`src/rtl/key_scheduler.sv`:
```
// -----------------------------------------------------------------------------
// key_scheduler
//
// Four push-button inputs are synchronised and debounced. Each accepted press
// becomes a single command (key index + short/long flag) offered on a
// valid/ready interface. Only one press is tracked at a time. Presses that
// arrive while a command is being built, offered or waiting for release are
// dropped rather than queued.
//
// Parameters
//   DEB_CNT   consecutive clean samples needed to accept a level change (>=2)
//   LONG_CNT  debounced hold cycles that turn a press into a long press
//             (>=2, greater than DEB_CNT)
//
// Ports
//   clk        system clock, rising edge
//   rst        asynchronous active-low reset
//   key        raw asynchronous button levels, 1 = pressed
//   key_state  debounced button levels
//   cmd_valid  a command is on offer
//   cmd_ready  consumer accepts the command on a rising edge with cmd_valid
//   cmd_key    index of the key in the current command
//   cmd_long   1 = long press, 0 = short press
//   busy       scheduler is not idle
// -----------------------------------------------------------------------------
module key_scheduler #(
    parameter int DEB_CNT  = 4,
    parameter int LONG_CNT = 16
) (
    input  logic       clk,
    input  logic       rst,
    input  logic [3:0] key,
    output logic [3:0] key_state,
    output logic       cmd_valid,
    input  logic       cmd_ready,
    output logic [1:0] cmd_key,
    output logic       cmd_long,
    output logic       busy
);

    localparam int DEB_W  = (DEB_CNT  > 1) ? $clog2(DEB_CNT)  : 1;
    localparam int HOLD_W = (LONG_CNT > 1) ? $clog2(LONG_CNT) : 1;
    localparam logic [DEB_W-1:0]  DEB_LAST  = DEB_W'(DEB_CNT - 1);
    localparam logic [HOLD_W-1:0] LONG_LAST = HOLD_W'(LONG_CNT - 1);

    typedef enum logic [1:0] {
        IDLE,
        HOLD,
        EMIT,
        WAIT_REL
    } state_e;

    // Input side: synchroniser, debouncers, press arming
    logic [3:0]             sync1_q;
    logic [3:0]             sync2_q;
    logic [3:0]             key_state_q;
    logic [3:0]             key_state_d;
    logic [3:0][DEB_W-1:0]  deb_cnt_q;
    logic [3:0][DEB_W-1:0]  deb_cnt_d;
    logic [1:0]             prime_q;
    logic [3:0]             arm_q;
    logic [3:0]             arm_d;
    logic [3:0]             press_evt;

    // Command side: FSM, hold counter, command registers
    state_e                 state_q;
    state_e                 state_d;
    logic [HOLD_W-1:0]      hold_cnt_q;
    logic [HOLD_W-1:0]      hold_cnt_d;
    logic [1:0]             cmd_key_q;
    logic [1:0]             cmd_key_d;
    logic                   cmd_long_q;
    logic                   cmd_long_d;
    logic [1:0]             grant_idx;
    logic                   granted_level;

    // prime_q fills with ones two edges after reset, which is when sync2_q
    // first carries a real sample of the pins. A key only becomes eligible
    // to generate presses (arm_q) once it has been seen released after that
    // point, so a button held through reset cannot fire a command until it
    // is let go and pressed again.
    always_comb begin
        // NOTE: every variable gets a default before any branch, so no path leaves it unassigned and no latch is inferred.
        key_state_d = key_state_q;
        deb_cnt_d   = deb_cnt_q;
        arm_d       = arm_q;
        press_evt   = '0;
        for (int i = 0; i < 4; i++) begin
            if (sync2_q[i] == key_state_q[i]) begin
                // Level agrees with the accepted state: any partial run of
                // disagreeing samples was a glitch, so start over.
                deb_cnt_d[i] = '0;
            end else if (deb_cnt_q[i] == DEB_LAST) begin
                key_state_d[i] = sync2_q[i];
                deb_cnt_d[i]   = '0;
                press_evt[i]   = sync2_q[i] & arm_q[i];
            end else begin
                deb_cnt_d[i] = deb_cnt_q[i] + DEB_W'(1);
            end
            if (prime_q[1] && !sync2_q[i] && !key_state_q[i]) begin
                arm_d[i] = 1'b1;
            end
        end
    end

    always_ff @(posedge clk or negedge rst) begin
        // NOTE: all state is reset, debounce counters included, so a key held through reset is re-debounced from zero.
        if (!rst) begin
            sync1_q     <= '0;
            sync2_q     <= '0;
            key_state_q <= '0;
            deb_cnt_q   <= '0;
            prime_q     <= '0;
            arm_q       <= '0;
        end else begin
            // NOTE: non-blocking assignments so every register samples the values from before this edge.
            sync1_q     <= key;
            sync2_q     <= sync1_q;
            key_state_q <= key_state_d;
            deb_cnt_q   <= deb_cnt_d;
            prime_q     <= {prime_q[0], 1'b1};
            arm_q       <= arm_d;
        end
    end

    // Lowest-numbered key wins when several presses land in the same cycle.
    always_comb begin
        grant_idx = 2'd0;
        for (int i = 3; i >= 0; i--) begin
            if (press_evt[i]) begin
                grant_idx = 2'(i);
            end
        end
    end

    // cmd_key_q doubles as the latched index of the key being tracked.
    assign granted_level = key_state_q[cmd_key_q];

    always_comb begin
        state_d    = state_q;
        hold_cnt_d = hold_cnt_q;
        cmd_key_d  = cmd_key_q;
        cmd_long_d = cmd_long_q;
        unique case (state_q)
            IDLE: begin
                if (|press_evt) begin
                    cmd_key_d  = grant_idx;
                    hold_cnt_d = '0;
                    state_d    = HOLD;
                end
            end
            HOLD: begin
                if (!granted_level) begin
                    cmd_long_d = 1'b0;
                    state_d    = EMIT;
                end else begin
                    // Decide on the incremented value so the long command is
                    // offered exactly LONG_CNT-1 cycles after the press.
                    hold_cnt_d = hold_cnt_q + HOLD_W'(1);
                    if (hold_cnt_d == LONG_LAST) begin
                        cmd_long_d = 1'b1;
                        state_d    = EMIT;
                    end
                end
            end
            EMIT: begin
                if (cmd_ready) begin
                    state_d = (cmd_long_q && granted_level) ? WAIT_REL : IDLE;
                end
            end
            WAIT_REL: begin
                if (!granted_level) begin
                    state_d = IDLE;
                end
            end
            default: state_d = IDLE;
        endcase
    end

    always_ff @(posedge clk or negedge rst) begin
        if (!rst) begin
            state_q    <= IDLE;
            hold_cnt_q <= '0;
            cmd_key_q  <= '0;
            cmd_long_q <= 1'b0;
        end else begin
            state_q    <= state_d;
            hold_cnt_q <= hold_cnt_d;
            cmd_key_q  <= cmd_key_d;
            cmd_long_q <= cmd_long_d;
        end
    end

    // Decoded straight from the state register, so reset removes the offer
    // immediately without waiting for a clock.
    assign cmd_valid = (state_q == EMIT);
    assign busy      = (state_q != IDLE);
    assign key_state = key_state_q;
    assign cmd_key   = cmd_key_q;
    assign cmd_long  = cmd_long_q;

endmodule

```
`config.mk`:
```
export PLATFORM = ihp-sg13g2
export DESIGN_NAME = key_scheduler
export DESIGN_NICKNAME = d
export VERILOG_FILES = /design/src/rtl/key_scheduler.sv
export SDC_FILE = /design/constraint.sdc
export NUM_CORES = 1
export LEC_CHECK = 0
export BUFFER_PORTS_ARGS = -buffer_cell sg13g2_buf_2
export CAP_MARGIN = 20
export CORE_ASPECT_RATIO = 1.1
export CORE_UTILIZATION = 56
export CTS_CLUSTER_DIAMETER = 30
export DETAILED_ROUTE_END_ITERATION = 7
export GPL_TIMING_DRIVEN = 0
export HOLD_SLACK_MARGIN = 0.15
export PLACE_DENSITY = 0.8
export SLEW_MARGIN = 30
export SYNTH_ARGS = -nofsm -noshare
export SYNTH_HDL_FRONTEND = slang
export SYNTH_SLANG_ARGS = --single-unit
```
`constraint.sdc`:
```
create_clock -name clk -period 1 [get_ports clk]
set_input_delay 0.05 -clock clk [delete_from_list [all_inputs] [get_ports clk]]
set_output_delay 0.05 -clock clk [all_outputs]
set_load 0.005 [all_outputs]
```
### After elaboration in Yosys (flattened, before gate mapping)

Cells that the tools add are included.

| storage, ports and cells | value |
|---|---|
| flip-flop bits (word level) | 35 |
| output and inout port bits | 9 |
| logic and storage cells | 114 |

| operators by class | value |
|---|---|
| add/sub/neg operators | 5 |
| magnitude comparators | 1 |
| equality and inequality tests | 18 |
| mux-type cells | 34 |
| bitwise gates (word level) | 8 |
| reductions and logical operators | 29 |

Operators with widths:

| kind | count |
|---|---|
| 2-bit two-way mux | 18 |
| 2-bit equality test (second input constant) | 6 |
| 2-bit AND reduction | 6 |
| 1-bit two-way mux | 11 |
| 1-bit logical AND | 9 |
| 2-bit by 1-bit adder with 2-bit output (second input constant) | 4 |
| 1-bit zero test | 8 |
| 4-bit two-way mux | 2 |
| 2-bit case mux with 4 select lines | 1 |
| 4-bit case mux with 2 select lines | 1 |
| 2-bit inequality test (second input constant) | 3 |
| 4-bit by 1-bit adder with 4-bit output (second input constant) | 1 |
| 1-bit AND | 4 |
| 1-bit equality test | 4 |
| 4-bit equality test (second input constant) | 1 |
| 2-bit by 1-bit inequality test with 1-bit output (second input constant) | 2 |
| 1-bit NOT | 4 |
| 4-bit AND reduction | 1 |
| 2-bit nonzero test | 2 |
| 4-bit OR reduction | 1 |
| 2-bit by 3-bit less-than comparator with 1-bit output (second input constant) | 1 |
| 3-bit inequality test (second input constant) | 1 |
| 3-bit AND reduction | 1 |
| 1-bit binary-select mux with 2-bit select | 1 |
| 2 further kinds | 2 |

### Depth between registers and ports, before layout

Gate-level depths: netlist of run 1.

| logic depth | value |
|---|---|
| depth in word-level cells | 7 |
| mapped depth | 4 |
| depth with buffers taken out | 4 |

### Worst setup path after synthesis of run 1

OpenSTA, ideal clock, no wires.

| path | value |
|---|---|
| kind | reg2reg |
| from | reg cmd_key_q[0], in the netlist cmd_key[0] |
| to | reg hold_cnt_q[2] |
| arrival time | 0.755 ns |
| slack | 0.118 ns |
| cell stages (with the launch flop) | 5 |
| buffers on the path | 0 |
| period minus slack after synthesis | 0.882 ns |
| cells stage by stage | dfrbpq_1 mux4_1 and4_1 o21ai_1 o21ai_1 |

| on the way | value |
|---|---|
| longest elaborated chain between the ends | 4 |

RTL lines:

| element | line | source |
|---|---|---|
| start, declared | 70 | `logic [1:0] cmd_key_q;` |
| start signal, assigned | 189 | `cmd_key_q <= cmd_key_d;` |
| 1-bit binary-select mux with 2-bit select | 137 | `assign granted_level = key_state_q[cmd_key_q];` |
| 1-bit two-way mux (not written as such) | 137 |  |
| 2-bit inequality test (no source line) | -- |  |
| 3-bit AND reduction (no source line) | -- |  |
| end signal, assigned | 188 | `hold_cnt_q <= hold_cnt_d;` |
| end, declared | 68 | `logic [HOLD_W-1:0] hold_cnt_q;` |

No other way between the ends. The select of a mux whose other input is x is not followed.
A chain may end at the register's enable or synchronous reset.

### Worst setup path after layout of run 1

Same ends and word-level chain as after synthesis.

==> results of run 1 <==
==> final cells by class <==
cell class              instances  area [um2]  area share (%)
flip-flops and latches         35        1720            55.3
clock buffers                   9        81.6            2.62
tie cells                       1        7.26           0.233
repair buffers                 31         307            9.84
multi-input cells              87         911            29.2
clock inverters                 5        27.2           0.873
inverters                      11        59.9            1.92
==> layer usage <==
metal | routed length, um | vias to the layer above
Metal5 | 0 | -
Metal4 | 131 | 0
Metal3 | 1710 | 30
Metal2 | 2080 | 470
Metal1 | - | 563
==> through the flow <==
step / worst slack [ns] / power [mW] / area [um2]
detailed placement: -0.00635 / 3.35 / 2870
finish: 0.0604 / 3.90 / 3120
global route: -0.000748 / 4.14 / 3120
CTS: 0.00914 / 3.91 / 3090
global placement: 0.0442 / 3.28 / 2820
floorplan: 0.118 / 3.04 / 2690
==> timing repair <==
item                       CTS  global route
setup buffers                4             0
hold buffers                 5             1
hold endpoints to repair     5             2
pin swaps                    0             0
setup endpoints to repair    2             6
resized for setup            0             6
==> power by group through the flow <==
stage | clock (mW) | sequential [mW] | combinational, mW
3_3_place_gp | 0 | 2.58 | 0.702
4_1_cts | 0.509 | 2.57 | 0.836
5_1_grt | 0.569 | 2.62 | 0.948
3_5_place_dp | 0 | 2.59 | 0.756
6_report | 0.490 | 2.58 | 0.830
2_1_floorplan | 0 | 2.54 | 0.502
==> worst paths after layout <==
kind | endpoint | slack (ns) | from
setup / recovery | hold_cnt_q[2] | 0.06 | cmd_key[0]
hold / removal | sync2_q[3] | 0.19 | sync1_q[3]
setup reg to reg | hold_cnt_q[2] | 0.06 | cmd_key[0]
hold reg to reg | sync2_q[3] | 0.19 | sync1_q[3]
max in group asynchronous | sync1_q[3] | 0.37 | rst
min in group asynchronous | hold_cnt_q[1] | 0.32 | rst
==> layout by cell type (no fill, tap or decap), drive strengths merged <==
master        n
and4          5
inv          16
nand2        11
nand2b        3
a21oi         7
nor2         19
xor2          1
nor2b         1
dlygate4sd3   6
and2          4
o21ai        10
buf          34
a22oi         4
tiehi         1
mux4          1
a21o          5
mux2          4
dfrbpq       35
xnor2         8
nor3          2
nand3         2
==> synth_stat cells <==
cell      count
xor2_1        1
mux2_1        4
inv_1        11
a21o_1        5
nor3_1        2
nand3_1       2
o21ai_1      10
dfrbpq_1     35
nor2_1       19
a22oi_1       4
mux4_1        1
xnor2_1       8
nand2_1      11
nand2b_1      3
and2_1        4
and4_1        5
a21oi_1       7
tiehi         1
nor2b_2       1
==> registers in the layout (all words and copies together) (netlist names), 4 cells and up <==
signal      cells
deb_cnt_q       8
arm_q           4
sync2_q         4
key_state       4
hold_cnt_q      4
sync1_q         4
==> critical path, stage by stage, from the launching register on <==
cell and delay (ns):
dfrbpq_2 0.21, mux4_1 0.30, buf_1 0.09, nand2_1 0.06, nand2_1 0.07, o21ai_1 0.08
==> kinds of logic after synthesis <==
family | count (synthesis) | share of synthesized area, %
and+or+nand+nor | 47 | 15.0
DFF | 35 | 63.8
AOI/OAI and AO/OA | 26 | 9.72
buffers and inverters | 11 | 2.23
xor gates and xnor gates | 9 | 4.86
muxes | 5 | 4.12
other | 1 | 0.270
==> flow_metrics.tcl, run 1 <==
set metrics [dict create \
    outcome "completed" \
    slew_viol_final 0 \
    rows 18 \
    grt_usage_pct 5.82 \
    period_minus_slack_ns 0.940 \
    seq_area_frac_synth_pct 63.8 \
    drt_first_pass_iters 4 \
    swShare_pct 23.9 \
    endpoint_kind "flop" \
    reg2regPathDepth 5 \
    via_per_inst 5.94 \
    skew_ns 0.00600 \
    fp.dieArea_um2 10900 \
    fin_hold_ws_ns 0.193 \
    clock_latency_ns 0.24 \
    drtIter0Drc 53 \
    tritoncts "built" \
    yosys-top-cells-area "dfrbpq_1 (64%), nor2_1 (5.1%), xnor2_1 (4.3%)" \
    place.gp.congestion 0.496 \
    core_area_um2 4470 \
    wl_per_cell_um 21.9 \
    cts_buffer_depth 2 \
    grt-ovfl-total 0 \
    netlist-cell-type-count 19 \
    drc 0 \
    leakagePower_nw 103 \
    cts_buffers 9 \
    worst_pin_slew_ns 0.222 \
    numPortBuffers 15 \
    grt_max_degree 9 \
    antenna_found_initial 0 \
    p_int_mw 2.97 \
    grt_use_metal4_pct 0 \
    grt_util_metal2_pct 16.4 \
    syn_inst 134 \
    start_kind "flop" \
    yosysWarnings 1 \
    cts_root_buffer "buf_2" \
    relSlewSlack_pct 91.2 \
    yosys.area.top_type "dfrbpq_1" \
    fp.dieW_um 101 \
    finalSetupTns_ns 0 \
    grt_pass1_wl_um 6560 \
    clockPowerShare_pct 12.6 \
    clk_pin_slew_ns 0.06 \
    post-place-cells 155 \
    syn_area_um2 2690 \
    ios 16 \
    postSynthAreaPerCell_um2 20.1 \
    worstSetupPathType "flop to flop" \
    drv_fanout 0 \
    power_density_nw_per_um2 1250 \
    cts.sinks 35 \
    gr-usage-metal3_pct 8.33 \
    taps 0 \
    ys_seq_elements 35 \
    seqPwrFrac_pct 66.2 \
    crit_required_ns 1.11 \
    post-route-period-util_pct 94.0 \
    hpwl_um 2880 \
    combPwrFrac_pct 21.3 \
    hold_class "flop to flop" \
    top_usage_layer "Metal2" \
    rsz0062_at_grt "yes" \
    final_cells 179 \
    crit_arrival_ns 1.05 \
    switching_power_uw 933 \
    yosysTopAreaCellShare_pct 63.8 \
    num_antenna_cells 0 \
    cap_viol_max_count 0 \
    area_growth_pct 16.0 \
    ir_drop_uv 9020 \
    ant_nets 0 \
    fin_nets 183 \
    die_h_um 108 \
    htree_levels 3 \
    layout-drive-gt1-share_pct 17.3 \
    start_util_pct 60.1 \
    syn_nets 141 \
    finalSetupViolations 0 \
    hold_depth 0 \
    hold_viol_final 0 \
    vias 1063 \
    final_core_util_pct 69.7 \
    path_max_fanout 6 \
    routed_wl_um 3910 \
    grt_pass1_vias 1020 \
    max_clock_freq_mhz 1060 \
    fill_cells 203 \
]
Note: power is estimated with default switching activity, not from simulation.
==> run 2, diff against run 1 <==
--- a/config.mk
+++ b/config.mk
@@ -8,12 +8,12 @@
 export BUFFER_PORTS_ARGS = -buffer_cell sg13g2_buf_2
 export CAP_MARGIN = 20
 export CORE_ASPECT_RATIO = 1.1
-export CORE_UTILIZATION = 56
+export CORE_UTILIZATION = 32
 export CTS_CLUSTER_DIAMETER = 30
 export DETAILED_ROUTE_END_ITERATION = 7
 export GPL_TIMING_DRIVEN = 0
 export HOLD_SLACK_MARGIN = 0.15
-export PLACE_DENSITY = 0.8
+export PLACE_DENSITY = 0.6
 export SLEW_MARGIN = 30
 export SYNTH_ARGS = -nofsm -noshare
 export SYNTH_HDL_FRONTEND = slang
==> run 2 against run 1 <==
Effect of this change:
- worst setup slack got worse by 0.019 ns
- clock skew fell by 0.0033 ns
- cell count fell by 2.2%
- total power rose by 5.0%
- die area rose by 47%
- final area rose by 0.52%
- utilization fell by 32 points
- maximum frequency fell by 2.0%
- wire length rose by 7.3%
- largest power group unchanged
==> flow_metrics.tcl, run 2 (synthesis results as in run 1) <==
set metrics [dict create \
    hold_viol_final 0 \
    num_antenna_cells 0 \
    fp.dieArea_um2 16000 \
    max_clock_freq_mhz 1040 \
    leakagePower_nw 334 \
    numPortBuffers 15 \
    slew_viol_final 0 \
    ir_drop_uv 9140 \
    die_h_um 131 \
    ios 16 \
    cts_root_buffer "buf_4" \
    largest-register "deb_cnt_q" \
    reg2reg_from "cmd_key[0]" \
    worst_pin_slew_ns 0.240 \
    area_growth_pct 16.6 \
    period_minus_slack_ns 0.959 \
    grt_pass1_vias 1091 \
    clockPowerShare_pct 16.6 \
    layout-drive-gt1-share_pct 18.9 \
    hold_class "input port to async pin" \
    wl_per_cell_um 24.0 \
    fin_nets 179 \
    fp.dieW_um 122 \
    hpwl_um 3020 \
    final_cell_mix "dfrbpq_1 (30), nor2_1 (18), inv_1 (16), buf_2 (16), nand2_1 (11)" \
    finalSetupTns_ns 0 \
    rows 25 \
    reg2regPathDepth 5 \
    routed_wl_um 4200 \
    grt_usage_pct 3.89 \
    r2r_setup_slack_ns 0.04 \
    cts_buffers 9 \
    fin_hold_ws_ns 0.167 \
    cts.sinks 35 \
    start_util_pct 32.7 \
    power_density_nw_per_um2 1310 \
    post-route-period-util_pct 95.9 \
    path_max_fanout 5 \
    grt_pass1_wl_um 6670 \
    via_per_inst 5.98 \
    endpoint_kind "flop" \
    layout_commonest_cell "dfrbpq_1" \
    place.gp.congestion 0.472 \
    drtIter0Drc 64 \
    largest_reg_flops 8 \
    cts_buffer_depth 2 \
    worstSetupPathType "flop to flop" \
    r2r-end "state_q[1]" \
    tritoncts "built" \
    grt_max_degree 9 \
    rsz0062_at_grt "no" \
    drc 0 \
    start_kind "flop" \
    p_int_mw 3.12 \
    crit_arrival_ns 1.06 \
    vias 1047 \
    grt-ovfl-total 0 \
    taps 0 \
    cap_viol_max_count 0 \
    switching_power_uw 982 \
    htree_levels 3 \
    antenna_found_initial 0 \
    swShare_pct 23.9 \
    finalSetupViolations 0 \
    seqPwrFrac_pct 63.5 \
    combPwrFrac_pct 19.9 \
    outcome "completed" \
    crit_required_ns 1.10 \
    relSlewSlack_pct 90.4 \
    skew_ns 0.00274 \
    clk_pin_slew_ns 0.04 \
    drt_first_pass_iters 4 \
    core_area_um2 8210 \
    ant_nets 0 \
    clock_latency_ns 0.23 \
    drv_fanout 0 \
]
run 2: per-stage QoR:
step	power (mW)	std cells	area, um2	setup WS (ns)	util (%)
after floorplan	3.04	134	2690	0.118	-
after global placement	3.29	149	2820	0.0299	34.4
after detailed placement	3.36	154	2860	-0.00790	34.8
after CTS	4.09	175	3120	0.00541	38.0
after global routing	4.31	175	3130	0.000664	38.2
final	4.10	175	3130	0.0410	38.2
run 2: layer usage:
metal   GRT usage [%]  routed length (um)  vias up
Metal4          0.113                  76        2
Metal5              0                   2        -
Metal3           6.03                1770       19
Metal2           9.75                2350      469
Metal1              -                   -      557
run 2: cell type report:
cell class              count  area [um2]
repair buffers             27         270
multi-input cells          87         914
clock buffers               9         131
fillers                   505        5080
clock inverters             5        27.2
inverters                  11        59.9
tie cells                   1        7.26
flip-flops and latches     35        1720
run 2: power groups by stage:
stage                     combinational, mW  sequential, mW  clock (mW)
after global routing                  0.911            2.65       0.749
after global placement                0.709            2.58           0
after floorplan                       0.502            2.54           0
after CTS                             0.811            2.59       0.690
final                                 0.817            2.60       0.679
after detailed placement              0.754            2.61           0
run 2: repair_timing:
action	4_1_cts	5_1_grt
resized for setup	1	6
setup buffers	2	0
hold endpoints to repair	5	0
setup endpoints to repair	2	8
hold buffers	5	0
pin swaps	0	0
run 2: worst max-delay path: stages, from the launching register on:
cell      delay [ns]
dfrbpq_2        0.21
mux4_1          0.28
buf_2           0.12
o21ai_1         0.05
a21oi_1         0.09
nor3_1          0.09
run 2: worst max-delay path by stage:
stage / cells after the start / slack [ns] / startpoint / endpoint
global placement: 4 / 0.03 / key_state[2] / hold_cnt_q[2]
global route: 5 / 0.0007 / cmd_key[0] / state_q[1]
detailed placement: 4 / -0.008 / key_state[3] / hold_cnt_q[2]
CTS: 5 / 0.005 / key_state[3] / state_q[1]
floorplan: 4 / 0.12 / cmd_key[0] / hold_cnt_q[2]
finish: 5 / 0.04 / cmd_key[0] / state_q[1]
==> run 3, diff against run 2 <==
--- a/config.mk
+++ b/config.mk
@@ -9,6 +9,7 @@
 export CAP_MARGIN = 20
 export CORE_ASPECT_RATIO = 1.1
 export CORE_UTILIZATION = 32
+export CTS_BUF_LIST = sg13g2_buf_16
 export CTS_CLUSTER_DIAMETER = 30
 export DETAILED_ROUTE_END_ITERATION = 7
 export GPL_TIMING_DRIVEN = 0
==> run 3 against run 2 <==
Effect of this change:
- die area unchanged
- wire length down 0.14%
- count of clock-buffer cells in the layout unchanged
- worst hold slack better by 0.023 ns
- register-to-register slack about the same
- final area up 8.7%
==> flow_metrics.tcl, run 3 (synthesis results as in run 1) <==
set metrics [dict create \
    cts_buffers 9 \
    outcome "completed" \
    numPortBuffers 15 \
    clock_latency_ns 0.16 \
    antenna_found_initial 0 \
    grt-ovfl-total 0 \
    via_per_inst 6.02 \
    start_kind "flop" \
    tritoncts "built" \
    path_max_fanout 6 \
    final_cell_mix "dfrbpq_1 (31), nor2_1 (19), inv_1 (16), buf_2 (16), nand2_1 (11)" \
    layout_commonest_cell "dfrbpq_1" \
    path_cells "mux4_1, buf_2, o21ai_1, a21oi_1, nor3_1" \
    worst_pin_slew_ns 0.244 \
    fin_nets 179 \
    fill_cells 483 \
    fin_area_um2 3410 \
    total_power_mw 5.23 \
    skew_ns 0.00508 \
    start_util_pct 32.7 \
    fp.dieArea_um2 16000 \
    wl_metal3_um 1740 \
    hpwl_um 3020 \
    drt_first_pass_iters 4 \
    route.metal4.wl_um 108 \
    wl_metal2_um 2350 \
    worstSetupPathType "flop to flop" \
    layout-drive-gt1-share_pct 17.7 \
    largest_reg_flops 8 \
    leakagePower_nw 326 \
    cts.sinks 35 \
    post-route-period-util_pct 95.2 \
    hold_viol_final 0 \
    dpl_cell_area_um2 2860 \
    clk_pin_slew_ns 0.02 \
    crit_slowest_cell "mux4_1" \
    relSlewSlack_pct 90.2 \
    ant_nets 0 \
    area_growth_pct 26.7 \
    grt_pass1_vias 1087 \
    ios 16 \
    taps 0 \
    finalSetupViolations 0 \
    fp.dieW_um 122 \
    hold_class "flop to flop" \
    core_area_um2 8210 \
    drtIter0Drc 63 \
    rows 25 \
    cts_root_buffer "buf_16" \
    drc 0 \
    cts_buffer_depth 2 \
    grt_usage_pct 4.01 \
    crit_required_ns 1.03 \
    vias 1054 \
    wl_per_cell_um 24.0 \
    routed_wl_um 4190 \
    seqCellArea_um2 1720 \
    die_h_um 131 \
    crit_arrival_ns 0.98 \
    grt_pass1_wl_um 6790 \
    htree_levels 3 \
    power_density_nw_per_um2 1540 \
    num_antenna_cells 0 \
    cap_viol_max_count 0 \
    period_minus_slack_ns 0.952 \
    ir_drop_uv 6840 \
    largest-register "deb_cnt_q" \
    rsz0062_at_grt "no" \
    multiInputGateArea_um2 911 \
    grt_max_degree 9 \
    max_clock_freq_mhz 1050 \
    drv_fanout 0 \
    endpoint_kind "flop" \
    slew_viol_final 0 \
    cp_slowest_stage_delay_ns 0.26 \
    place.gp.congestion 0.472 \
]
run 3: changes by cell type in the layout (fill, tap and decap cells not counted):
cell      previous run  this run
nor2_1              18        19
nor2_2               1         0
buf_4                9         0
dfrbpq_1            30        31
buf_16               0         9
dfrbpq_2             5         4
run 3: metal layers:
layer / up-vias / track usage [%] / share of wire [%]
Metal5: - / 0 / 0
Metal2: 470 / 10.3 / 56
Metal4: 0 / 0.113 / 2.6
Metal1: 560 / - / -
Metal3: 24 / 6.01 / 41
run 3: timing repair:
action                                  in CTS  in global routing
endpoints found under the setup margin       1                  7
setup buffers                                2                  0
hold endpoints to repair                     5                  0
resized for setup                            0                  5
hold buffers                                 5                  0
run 3: worst paths after layout:
path                               from          to  cells after the start  slack, ns
max reg2reg                key_state[0]  state_q[1]                      5       0.05
max in group asynchronous           rst  sync1_q[2]                      3       0.48
max                        key_state[0]  state_q[1]                      5       0.05
min                          sync1_q[2]  sync2_q[2]                      0       0.19
min in group asynchronous           rst  prime_q[1]                      2       0.24
min reg2reg                  sync1_q[2]  sync2_q[2]                      0       0.19
run 3: area by class of cell:
class | count | share of cell area (%)
Inverter | 11 | 1.76
Timing Repair Buffer | 27 | 7.94
Clock inverter | 5 | 0.799
Sequential cell | 35 | 50.6
Multi-Input combinational cell | 87 | 26.7
Clock buffer | 9 | 12.0
Tie cell | 1 | 0.213
run 3: metrics by stage:
stage	util (%)	cells	setup TNS (ns)	hold slack [ns]	setup slack [ns]
6_report	41.5	175	0	0.191	0.0482
5_1_grt	41.5	175	0	0.194	0.00437
4_1_cts	41.3	175	0	0.190	0.0121
3_5_place_dp	34.8	154	-0.00790	0.142	-0.00790
3_3_place_gp	34.4	149	0	0.141	0.0299
2_1_floorplan	-	134	0	0.0822	0.118
run 3: critical path: cells and delay by family (launching register included):
kind | cells | cell delay (ns)
AO/OA/AOI/OAI | 2 | 0.14
buffers and inverters | 1 | 0.12
flip-flops | 1 | 0.23
multiplexers | 1 | 0.26
AND/OR/NAND/NOR | 1 | 0.08
run 3: power by group:
group	total [mW]	internal, mW	switching [mW]
registers	2.61	2.35	0.256
logic	0.816	0.426	0.390
clock network	1.81	1.32	0.488
